`src/rtl/snake_pkg.sv`:
```
// Shared constants for the snake game blocks.
//   LFSR_WIDTH   : width of the game PRNG state
//   LFSR_TAPS    : Galois feedback mask for x^16+x^14+x^13+x^11+1
//   DEFAULT_SEED : power-up / restart value of the PRNG
//   BOARD_IDX_W  : width of a cell index on the 64-cell board
package snake_pkg;

   localparam int unsigned LFSR_WIDTH = 16;
   localparam logic [LFSR_WIDTH-1:0] LFSR_TAPS = 16'hB400;
   localparam logic [LFSR_WIDTH-1:0] DEFAULT_SEED = 16'hACE1;
   localparam int unsigned BOARD_IDX_W = 6;

endpackage : snake_pkg

```
`src/rtl/prng_lfsr_step.sv`:
```
// One step of the 16-bit right-shifting Galois LFSR (purely combinational).
//   lfsr : current state
//   next : state after one shift
module prng_lfsr_step
   import snake_pkg::*;
(
   input  logic [LFSR_WIDTH-1:0] lfsr,
   output logic [LFSR_WIDTH-1:0] next
);

   // Bit shifted out of the bottom feeds back through the tap mask.
   always_comb begin
      next = (lfsr >> 1) ^ (lfsr[0] ? LFSR_TAPS : '0);
   end

endmodule : prng_lfsr_step

```
`src/rtl/snake_prng.sv`:
```
// Food-placement random source: LFSR advanced on request, registered output.
//   clka         : sole clock, rising edge
//   restart      : synchronous active-high reset, overrides request_rand
//   request_rand : advance LFSR and refresh random_num this cycle
//   random_num   : low OUT_WIDTH bits of the most recent LFSR state
module snake_prng
   import snake_pkg::*;
#(
   parameter logic [LFSR_WIDTH-1:0] SEED      = DEFAULT_SEED,
   parameter int unsigned           OUT_WIDTH = BOARD_IDX_W
)
(
   input  logic                 clka,
   input  logic                 restart,
   input  logic                 request_rand,
   output logic [OUT_WIDTH-1:0] random_num
);

   // A zero seed would lock the LFSR, so fall back to the default.
   localparam logic [LFSR_WIDTH-1:0] EFF_SEED = (SEED == '0) ? DEFAULT_SEED : SEED;

   generate
      if (OUT_WIDTH < 1 || OUT_WIDTH > LFSR_WIDTH) begin : g_bad_width
         $error("snake_prng: OUT_WIDTH must be in 1..16");
      end
   endgenerate

   logic [LFSR_WIDTH-1:0] lfsr;
   logic [LFSR_WIDTH-1:0] next;
   logic [OUT_WIDTH-1:0]  out_reg;

   prng_lfsr_step u_step (
      .lfsr (lfsr),
      .next (next)
   );

   // Restart first, then request; an all-zero state reseeds instead of stepping.
   always_ff @(posedge clka) begin
      if (restart) begin
         lfsr    <= EFF_SEED;
         out_reg <= '0;
      end else if (request_rand) begin
         if (lfsr == '0) begin
            lfsr    <= EFF_SEED;
            out_reg <= EFF_SEED[OUT_WIDTH-1:0];
         end else begin
            lfsr    <= next;
            out_reg <= next[OUT_WIDTH-1:0];
         end
      end
   end

   assign random_num = out_reg;

endmodule : snake_prng

```
`config.mk`:
```
export PLATFORM = ihp-sg13g2
export DESIGN_NAME = snake_prng
export DESIGN_NICKNAME = d
export VERILOG_FILES = /design/src/rtl/snake_pkg.sv /design/src/rtl/prng_lfsr_step.sv /design/src/rtl/snake_prng.sv
export SDC_FILE = /design/constraint.sdc
export NUM_CORES = 1
export LEC_CHECK = 0
export BUFFER_PORTS_ARGS = -buffer_cell sg13g2_buf_1
export CAP_MARGIN = 25
export CORE_AREA = 18 18 81 84
export CTS_CLUSTER_DIAMETER = 30
export DETAILED_ROUTE_END_ITERATION = 8
export DIE_AREA = 0 0 99 102
export MAX_ROUTING_LAYER = Metal4
export PLACE_DENSITY = 0.66
export RECOVER_POWER = 25
export REMOVE_ABC_BUFFERS = 1
export SYNTH_ARGS = -nofsm -noshare
export SYNTH_HDL_FRONTEND = slang
export SYNTH_SLANG_ARGS = --single-unit
```
`constraint.sdc`:
```
create_clock -name clka -period 0.9 [get_ports clka]
set_input_delay 0.045 -clock clka [delete_from_list [all_inputs] [get_ports clka]]
set_output_delay 0.045 -clock clka [all_outputs]
set_load 0.03 [all_outputs]
```
# ---- After elaboration in Yosys (flattened, before gate mapping)
# Cells that the tools add are included.
dict set report op_classes {
  n_mux 3
  n_bitwise 1
  n_reduce_logical 1
}
# op count
set ops {}
lappend ops {{2-to-1 mux 16 bit} 2}
lappend ops {{zero test 16 bit} 1}
lappend ops {{bitwise XOR 15 x 16 -> 16 bit} 1}
lappend ops {{2-to-1 mux 6 bit} 1}
dict set report totals {
  reg_bits 22
  inputBits 3
  output_inout_bits 6
  wordCells 7
}

# ---- Logic depth before layout (Yosys ltp)
# Gate-level depths: netlist of the first run.
dict set report depth {
  word_depth 3
  mapped_depth 4
  depth_no_buf 3
}

# ---- Cells and area by module
# From an unflattened synthesis of the first run, not the netlist that was laid out.
dict set report hier_totals {
  cells_unflattened 107
  area_unflattened_um2 1714.3
}
# mod n_inst cells_per_inst area_per_inst_um2 seq_area_each_um2
set modules_own_cells {}
lappend modules_own_cells {snake_prng 1 91 1576.4 881.8}
lappend modules_own_cells {prng_lfsr_step 1 16 137.9 0.0}

# ---- Worst setup path before layout of the first run
# OpenSTA, ideal clock, no wires.
dict set report synth_path {
  path_kind {reg-to-reg}
  startpoint {register lfsr[0]}
  endpoint {register lfsr[0]}
  setup_time_ns 0.123
  t_arrival_ns 0.661
  required_time_ns 0.777
  slack_ns 0.116
  stages_incl_launch_ff 5
  n_path_buf 1
  period_less_slack_ns 0.784
  path_cell_list {dfrbpq_1 -> nor4_2 -> nand4_1 -> buf_4 -> a21oi_1}
}
dict set report synth_via {
  elab_chain_cells 2
}
# element line_no
set synth_lines {}
lappend synth_lines {{from (decl)} snake_prng.sv:28} ;# logic [LFSR_WIDTH-1:0] lfsr;
lappend synth_lines {{from (signal assigned)} snake_prng.sv:47} ;# lfsr <= next;
lappend synth_lines {{zero test 16 bit} snake_prng.sv:43} ;# if (lfsr == '0) begin
lappend synth_lines {{2-to-1 mux 16 bit} snake_prng.sv:43}
# Every way passes these cells.
# A chain may end at the register's enable or synchronous reset.

# ---- Worst setup path in the final report of the first run
dict set report layout_path {
  startpoint {register lfsr[12]}
  endpoint {register lfsr[15]}
}
# Same word-level chain as after synthesis.

==> results of run 1 <==
## layout make-up
type                    count  area (um^2)  share of cell area
tie cells                  18          131              0.0698
clock inverters             2         10.9             0.00581
repair buffers             19          147              0.0785
clock buffers               5         45.4              0.0242
inverters                   2         10.9             0.00581
multi-input cells          64          640               0.342
flip-flops and latches     18          887               0.474
## what timing repair did
action	4_1_cts	5_1_grt
pin swaps	0	2
resized for setup	1	10
endpoints found under the hold margin	0	0
endpoints found under the setup margin	5	10
setup buffers	0	2
## routing by layer
layer | vias up | track usage | wire (um)
Metal2 | 280 | 0.0954 | 1370
Metal5 | - | - | 0
Metal4 | 0 | 0 | 61
Metal3 | 12 | 0.0635 | 1080
Metal1 | 373 | - | -
## cells by family (layout without fill, tap and decap cells)
group | Yosys count | after routing
buffers and inverters | 11 | 28
flip-flops | 18 | 18
XOR/XNOR | 3 | 3
other | 1 | 18
AND/OR/NAND/NOR | 42 | 42
AO/OA/AOI/OAI | 19 | 19
## through the flow
stage	instances	area [um^2]	hold WS, ns
5_1_grt	128	1870	0.190
6_report	128	1870	0.172
3_3_place_gp	119	1760	0.318
3_5_place_dp	119	1760	0.322
4_1_cts	126	1820	0.162
2_1_floorplan	102	1640	0.0977
## placed cells by master, fill, tap and decap left out, drive strengths merged, types with 3 or more instances in the layout
cell type,Yosys,final
dfrbpq,18,18
xor2,3,3
buf,9,24
nor4,4,4
inv,2,4
tiehi,1,18
a21oi,17,17
nand2,14,14
nor2,12,12
nor3,5,5
## worst paths after layout
path	from	slack, ns	cells after the start	to
setup / recovery	lfsr[12]	0.04	4	lfsr[15]
hold / removal	request_rand	0.17	3	random_num[5]
setup reg to reg	lfsr[12]	0.04	4	lfsr[15]
hold reg to reg	lfsr[5]	0.32	2	lfsr[5]
## worst reg2reg max path, stage by stage, from the launching register on
cell and delay (ns):
dfrbpq_1 0.21, nor4_2 0.14, nand4_1 0.17, buf_4 0.14
a21oi_2 0.07
## power breakdown
group	switching, mW	internal (mW)
Combinational	0.0717	0.0420
Sequential	0.0257	1.10
Clock	0.174	0.117
Total	0.271	1.26
## registers in the layout, summed over array words and instances (netlist names)
name / cells
lfsr: 16
random_num: 2
==> impl_metrics.json, run 1 <==
{
  "status": "complete, no violations",
  "cts_buffers": 5,
  "rows": 17,
  "start_kind": "register",
  "synth_commonest_cells": "dfrbpq_1 (18), a21oi_1 (15), nand2_1 (14)",
  "drive_gt1_frac": 0.164,
  "synth.avg_cell_area_um2": 16.9,
  "post-place-ws_ns": 0.00155,
  "initial_core_util": 0.395,
  "worst_ep_required_time_ns": 0.96,
  "grt_pass1_wl_mm": 4.14,
  "crit_arrival_ns": 0.92,
  "hpwl_mm": 1.88,
  "io_pins": 9,
  "syn2layout_area_growth_pct": 18.1,
  "hp-class": "primary input to register",
  "port_buffers": 8,
  "antenna_left": 0,
  "cp_slowest_stage_delay_ns": 0.21,
  "dieArea_um2": 10100,
  "final_nets": 131,
  "max_cap_violations": 0,
  "vias_per_cell": 5.20,
  "synth_area_um2": 1590,
  "routed_wl_mm": 2.51,
  "drt_pre_antenna_iters": 4,
  "synth-xor-area-share": 0.0275,
  "yosys.area.top_type": "dfrbpq_1",
  "crit_fanout": 7,
  "clk_latency_ns": 0.19,
  "clock.fmax_mhz": 1160,
  "synth-seq-cells": 18,
  "criticalPathCategory": "register to register",
  "globalplace.congestion": 0.554,
  "vdd_drop_max_mv": 4.12,
  "grt_max_degree": 9,
  "antenna_found_initial": 0,
  "cts_hold_buf": 0,
  "diodes": 0,
  "period_share": 0.954,
  "netlist_instances": 94,
  "rsz0062_at_grt": "yes",
  "maxSlewViolCount": 0,
  "path_buf_inv": 1,
  "synth_compound_area_frac": 0.116,
  "seq_area_frac_synth": 0.556,
  "cts.sinks": 18,
  "grt_pass1_vias": 696,
  "critPathSlowestCell": "dfrbpq_1",
  "finalWorstSetupSlack_ns": 0.0415,
  "cts_max_path_buffers": 2,
  "final_hold_viol_count": 0,
  "cp-end-kind": "register",
  "wl_per_cell_um": 19.6,
  "crit_path_cell_trace": "nor4_2 -> nand4_1 -> buf_4 -> a21oi_2",
  "total_power_mw": 1.53,
  "final_core_util": 0.467,
  "max_slew_margin": 0.933,
  "htree_levels": 2,
  "yosys.area_share.simple": 0.244,
  "min_period_ns": 0.859,
  "ys_types": 18,
  "setup_tns_ns": 0,
  "cp_top_family": "simple AND/OR/NAND/NOR gates",
  "root_buffer": "buf_2",
  "yosys_warnings": 1,
  "cts_tree": "built",
  "core_area_um2": 4010,
  "synthFlopType": "dfrbpq_1",
  "die_w_um": 99,
  "leakage_nw": 139,
  "yosysMostFrequentCell": "dfrbpq_1",
  "drv_fanout": 0,
  "tapCellCount": 0,
  "setup_violations": 0,
  "route.detailed.drc": 0,
  "fp.dieH_um": 102,
  "drt-initial-drc-count": 97,
  "synthMuxAreaShare": 0,
  "powerDensity_nw_per_um2": 817,
  "synth_top_cell_area_share": 0.556,
  "tightestPinTransition_ns": 0.167,
  "skew_ns": 0.00597,
  "vias": 665,
  "grt_overflow": 0,
  "yosys-top-cells-area": "dfrbpq_1 (56%), a21oi_1 (8.6%), nand2_1 (6.4%)",
  "grt_usage": 0.0539,
  "clkTransAtPathRegs_ns": 0.06,
  "fillers": 248,
  "synth_comb_area_leader": "simple AND/OR/NAND/NOR gates"
}
No activity file was read; power rests on OpenSTA's default activity.
==> run 2, diff against run 1 <==
Clock period 0.9 ns to 0.8 ns, I/O delays scaled along.
==> run 2 against run 1 <==
  * The run now ends with negative setup slack unresolved
  * Final area grew 4.4%
  * Clock power up 11%
  * Wire length up 4.9%
  * Clock skew shrank 0.0015 ns
  * Die area unchanged
  * Non-clock buffer count is 11 higher
  * Via count rose by 6.2%
  * Highest routed layer unchanged
==> impl_metrics.json, run 2 (synthesis gave the netlist of run 1 again) <==
{
  "status": "finished, violations left",
  "violations": "negative setup slack",
  "drive_gt1_frac": 0.158,
  "ff2ff_setup_slack_ns": -0.07,
  "final_area_um2": 1950,
  "grt_pass1_vias": 758,
  "grt_max_degree": 9,
  "final_cell_mix": "buf_1 (26), tiehi (18), dfrbpq_1 (16), nand2_1 (14), nor2_1 (12)",
  "root_buffer": "buf_2",
  "largest-register": "lfsr",
  "max_slew_margin": 0.936,
  "vdd_drop_max_mv": 4.45,
  "place_inst": 132,
  "io_pins": 9,
  "vias_per_cell": 5.08,
  "cp_slowest_stage_delay_ns": 0.20,
  "leakage_nw": 131,
  "syn2layout_area_growth_pct": 23.2,
  "drv_fanout": 0,
  "reg2reg_depth": 4,
  "final_nets": 142,
  "dieArea_um2": 10100,
  "hold_end": "lfsr[8]",
  "r2r_end": "lfsr[13]",
  "criticalPathCategory": "register to register",
  "globalplace.congestion": 0.555,
  "hp-class": "primary input to register",
  "htree_levels": 2,
  "port_buffers": 8,
  "placed_area_um2": 1860,
  "max_cap_violations": 0,
  "antenna_found_initial": 0,
  "start_kind": "register",
  "core_area_um2": 4010,
  "critPathSlowestCell": "dfrbpq_2",
  "fp.dieH_um": 102,
  "cts_hold_buf": 0,
  "total_power_mw": 1.73,
  "worst_ep_required_time_ns": 0.87,
  "hpwl_mm": 1.99,
  "largest_reg_flops": 16,
  "cts_buffers": 5,
  "maxSlewViolCount": 0,
  "final_core_util": 0.487,
  "crit_arrival_ns": 0.94,
  "layout_commonest_cell": "buf_1",
  "die_w_um": 99,
  "rows": 17,
  "post-cts-setup-buffers": 0,
  "antenna_left": 0,
  "drt_pre_antenna_iters": 4,
  "clkTransAtPathRegs_ns": 0.05,
  "fin_cells": 139,
  "hp-start": "restart",
  "rsz0062_at_grt": "yes",
  "tapCellCount": 0,
  "min_period_ns": 0.868,
  "vias": 706,
  "powerDensity_nw_per_um2": 885,
  "final_hold_viol_count": 0,
  "routed_wl_mm": 2.63,
  "crit_fanout": 5,
  "cts_tree": "built",
  "cp-end-kind": "register",
  "drt-initial-drc-count": 58,
  "initial_core_util": 0.395,
  "grt_overflow": 0,
  "wl_per_cell_um": 18.9,
  "r2r-start": "lfsr[3]",
  "cts_max_path_buffers": 2,
  "tightestPinTransition_ns": 0.160,
  "period_share": 1.09,
  "finalWorstSetupSlack_ns": -0.0685,
  "crit_path_cell_trace": "nor4_2 -> nand4_1 -> buf_2 -> a21oi_1",
  "skew_ns": 0.00451,
  "diodes": 0,
  "setup_violations": 10,
  "holdWs_ns": 0.0825,
  "clock.fmax_mhz": 1150,
  "holdPathStages": 2,
  "route.detailed.drc": 0,
  "cts.sinks": 18,
  "clk_latency_ns": 0.19,
  "grt_usage": 0.0609,
  "grt_pass1_wl_mm": 4.74
}
-- run 2: cell types whose count changed in the layout (fill, tap and decap cells not counted), sizes merged --
cell,delta
buf,+11
-- run 2: per-layer routing --
layer   GRT usage  wire length, um  vias up
Metal1          -                -      392
Metal2      0.118             1520      304
Metal3     0.0639             1060       10
Metal4          0               42        0
Metal5          -                0        -
-- run 2: per-stage QoR --
stage          setup WS (ns)  setup TNS, ns
2_1_floorplan         -0.231          -2.28
3_3_place_gp         -0.0412         -0.274
3_5_place_dp         -0.0447         -0.316
4_1_cts              -0.0584         -0.522
5_1_grt               -0.145          -1.25
6_report             -0.0685         -0.507
-- run 2: cell type report --
cell class / count / area (um^2)
Inverter: 2 / 10.9
Tie cell: 18 / 131
Clock buffer: 5 / 45.4
Timing Repair Buffer: 30 / 230
Multi-Input combinational cell: 64 / 640
Clock inverter: 2 / 10.9
Fill cell: 259 / 2060
Sequential cell: 18 / 885
-- run 2: power breakdown --
part	switching, mW	internal, mW	total [mW]
registers	0.0204	1.24	1.26
clock network	0.191	0.131	0.323
logic	0.0932	0.0578	0.151
total	0.305	1.43	1.73
-- run 2: worst max-delay path by stage --
stage	from	to	slack [ns]	cells after the start
2_1_floorplan	lfsr[1]	lfsr[0]	-0.23	3
3_3_place_gp	lfsr[1]	lfsr[11]	-0.04	4
3_5_place_dp	lfsr[1]	lfsr[5]	-0.04	4
4_1_cts	lfsr[4]	lfsr[5]	-0.06	4
5_1_grt	lfsr[3]	lfsr[7]	-0.14	4
6_report	lfsr[3]	lfsr[13]	-0.07	4
-- run 2: what timing repair did --
| item | 4_1_cts | 5_1_grt |
|---|---|---|
| gates cloned | 0 | 0 |
| pin swaps | 2 | 2 |
| setup endpoints to repair | 10 | 11 |
| gates resized for setup | 5 | 4 |
-- run 2: worst max-delay path: cells and delay by family (launching register included) --
kind	cells	cell delay, ns
AOI/OAI and AO/OA	1	0.07
and+or+nand+nor	2	0.33
buffers and inverters	1	0.15
DFF	1	0.20
==> run 3, diff against run 2 <==
--- a/config.mk
+++ b/config.mk
@@ -8,11 +8,11 @@
 export BUFFER_PORTS_ARGS = -buffer_cell sg13g2_buf_1
 export CAP_MARGIN = 25
-export CORE_AREA = 18 18 81 84
+export CORE_AREA = 25 25 88 91
 export CTS_CLUSTER_DIAMETER = 30
 export DETAILED_ROUTE_END_ITERATION = 8
-export DIE_AREA = 0 0 99 102
+export DIE_AREA = 0 0 113 116
 export MAX_ROUTING_LAYER = Metal4
 export PLACE_DENSITY = 0.66
-export RECOVER_POWER = 25
+export RECOVER_POWER = 50
 export REMOVE_ABC_BUFFERS = 1
 export SYNTH_ARGS = -nofsm -noshare
==> constraint.sdc (replaced) <==
create_clock -name clka -period 0.8 [get_ports clka]
set_input_delay 0.16 -clock clka [delete_from_list [all_inputs] [get_ports clka]]
set_output_delay 0.16 -clock clka [all_outputs]
set_load 0.03 [all_outputs]
==> run 3 against run 2 <==
  * The run still ends with negative setup slack unresolved
  * Die area grew 30%
  * Combinational power up 15%
  * Sequential power hardly changed
  * Maximum frequency is 0.57% higher
  * Via count rose by 9.1%
  * Clock skew increased by 0.0052 ns
  * Clock power about the same
  * Critical endpoint is now lfsr[15]
  * Largest cell class unchanged
==> impl_metrics.json, run 3 (synthesis gave the netlist of run 1 again) <==
{
  "maxSlewViolCount": 0,
  "vias_per_cell": 5.20,
  "htree_levels": 2,
  "setup_violations": 10,
  "vdd_drop_max_mv": 3.59,
  "routed_wl_mm": 2.94,
  "largest-register": "lfsr",
  "largest_reg_flops": 16,
  "clk_latency_ns": 0.19,
  "antenna_left": 0,
  "pwr-share-seq": 0.716,
  "final_core_util": 0.514,
  "dieArea_um2": 13100,
  "root_buffer": "buf_2",
  "rsz0062_at_grt": "yes",
  "fillers": 243,
  "ff_latch_area_um2": 885,
  "cts_tree": "built",
  "finalWorstSetupSlack_ns": -0.0636,
  "setup_tns_ns": -0.433,
  "cp_top_family": "simple AND/OR/NAND/NOR gates",
  "holdWs_ns": 0.248,
  "period_share": 1.08,
  "hpwl_mm": 2.34,
  "final_area_um2": 2060,
  "total_power_mw": 1.75,
  "grt_usage": 0.0483,
  "fp.dieH_um": 116,
  "drt_pre_antenna_iters": 4,
  "route.detailed.drc": 0,
  "final_nets": 151,
  "tightestPinTransition_ns": 0.191,
  "cp_slowest_stage_delay_ns": 0.20,
  "max_cap_violations": 0,
  "crit_fanout": 8,
  "antenna_found_initial": 0,
  "wl_per_cell_um": 19.9,
  "grt_max_degree": 9,
  "critPathSlowestCell": "dfrbpq_2",
  "leakage_nw": 128,
  "clock.fmax_mhz": 1160,
  "start_kind": "register",
  "grt_pass1_wl_mm": 4.90,
  "crit_arrival_ns": 0.93,
  "clkTransAtPathRegs_ns": 0.05,
  "min_period_ns": 0.864,
  "die_w_um": 113,
  "final_cell_mix": "buf_1 (31), tiehi (18), dfrbpq_1 (16), nand2_1 (14), nor2_1 (12)",
  "syn2layout_area_growth_pct": 30.0,
  "switching_share": 0.181,
  "drive_gt1_frac": 0.176,
  "switchingPower_mw": 0.317,
  "skew_ns": 0.00973,
  "diodes": 0,
  "final_hold_viol_count": 0,
  "port_buffers": 8,
  "max_slew_margin": 0.924,
  "post-cts-setup-buffers": 0,
  "io_pins": 9,
  "post-place-ws_ns": -0.0759,
  "internal-power_mw": 1.44,
  "crit_path_cell_trace": "nor4_2 -> nand4_1 -> buf_4 -> a21oi_2",
  "cts_max_path_buffers": 2,
  "rows": 17,
  "path_buf_inv": 1,
  "grt_overflow": 0,
  "hp-class": "primary input to register",
  "cts.sinks": 18,
  "vias": 770,
  "placed_area_um2": 1930,
  "core_area_um2": 4010,
  "worst_ep_required_time_ns": 0.86,
  "powerDensity_nw_per_um2": 851,
  "criticalPathCategory": "register to register",
  "p_comb_frac": 0.099,
  "clockPowerShare": 0.186,
  "initial_core_util": 0.395,
  "violations": "negative setup slack",
  "drv_fanout": 0,
  "tapCellCount": 0,
  "globalplace.congestion": 0.598,
  "multi_input_area_um2": 640,
  "fin_cells": 148,
  "status": "finished, violations left",
  "cp-end-kind": "register",
  "cts_buffers": 5,
  "grt_pass1_vias": 789,
  "place_inst": 141,
  "drt-initial-drc-count": 73,
  "layout_commonest_cell": "buf_1"
}
## run 3: cell types whose count changed in the layout (fill, tap and decap cells not counted)
cell	previous run	this run
buf_2	8	9
buf_4	1	2
buf_8	0	2
buf_1	26	31
## run 3: routing by layer
metal | track usage | vias up | wire length (um)
Metal3 | 0.0518 | 12 | 1230
Metal4 | 0 | 0 | 66
Metal1 | - | 413 | -
Metal2 | 0.0921 | 345 | 1650
Metal5 | - | - | 0
## run 3: power by group through the flow
stage / sequential, mW / clock, mW / combinational [mW]
2_1_floorplan: 1.29 / 0 / 0.0652
5_1_grt: 1.26 / 0.374 / 0.193
4_1_cts: 1.25 / 0.335 / 0.165
3_5_place_dp: 1.27 / 0 / 0.160
3_3_place_gp: 1.27 / 0 / 0.156
6_report: 1.26 / 0.326 / 0.173
## run 3: area by class of cell
class | count | share of cell area
tie cells | 18 | 0.0634
flip-flops and latches | 18 | 0.430
clock inverters | 2 | 0.00528
inverters | 2 | 0.00528
clock buffers | 5 | 0.0220
multi-input cells | 64 | 0.311
repair buffers | 39 | 0.164
## run 3: worst paths after layout
path	from	to	slack [ns]	cells past startpoint
max	lfsr[3]	lfsr[15]	-0.06	4
min	restart	lfsr[8]	0.25	3
max reg2reg	lfsr[3]	lfsr[15]	-0.06	4
min reg2reg	random_num[0]	random_num[0]	0.34	2
## run 3: worst min-delay path: cells and delay by family
| kind | cells | cell delay [ns] |
|---|---|---|
| AOI/OAI and AO/OA | 1 | 0.03 |
| buffers and inverters | 2 | 0.21 |
## run 3: timing repair
item	CTS	global route
endpoints found under the hold margin	0	0
endpoints found under the setup margin	14	14
gates resized for setup	10	8
cloned	0	0
pin swaps	2	0
hold buffers	0	0
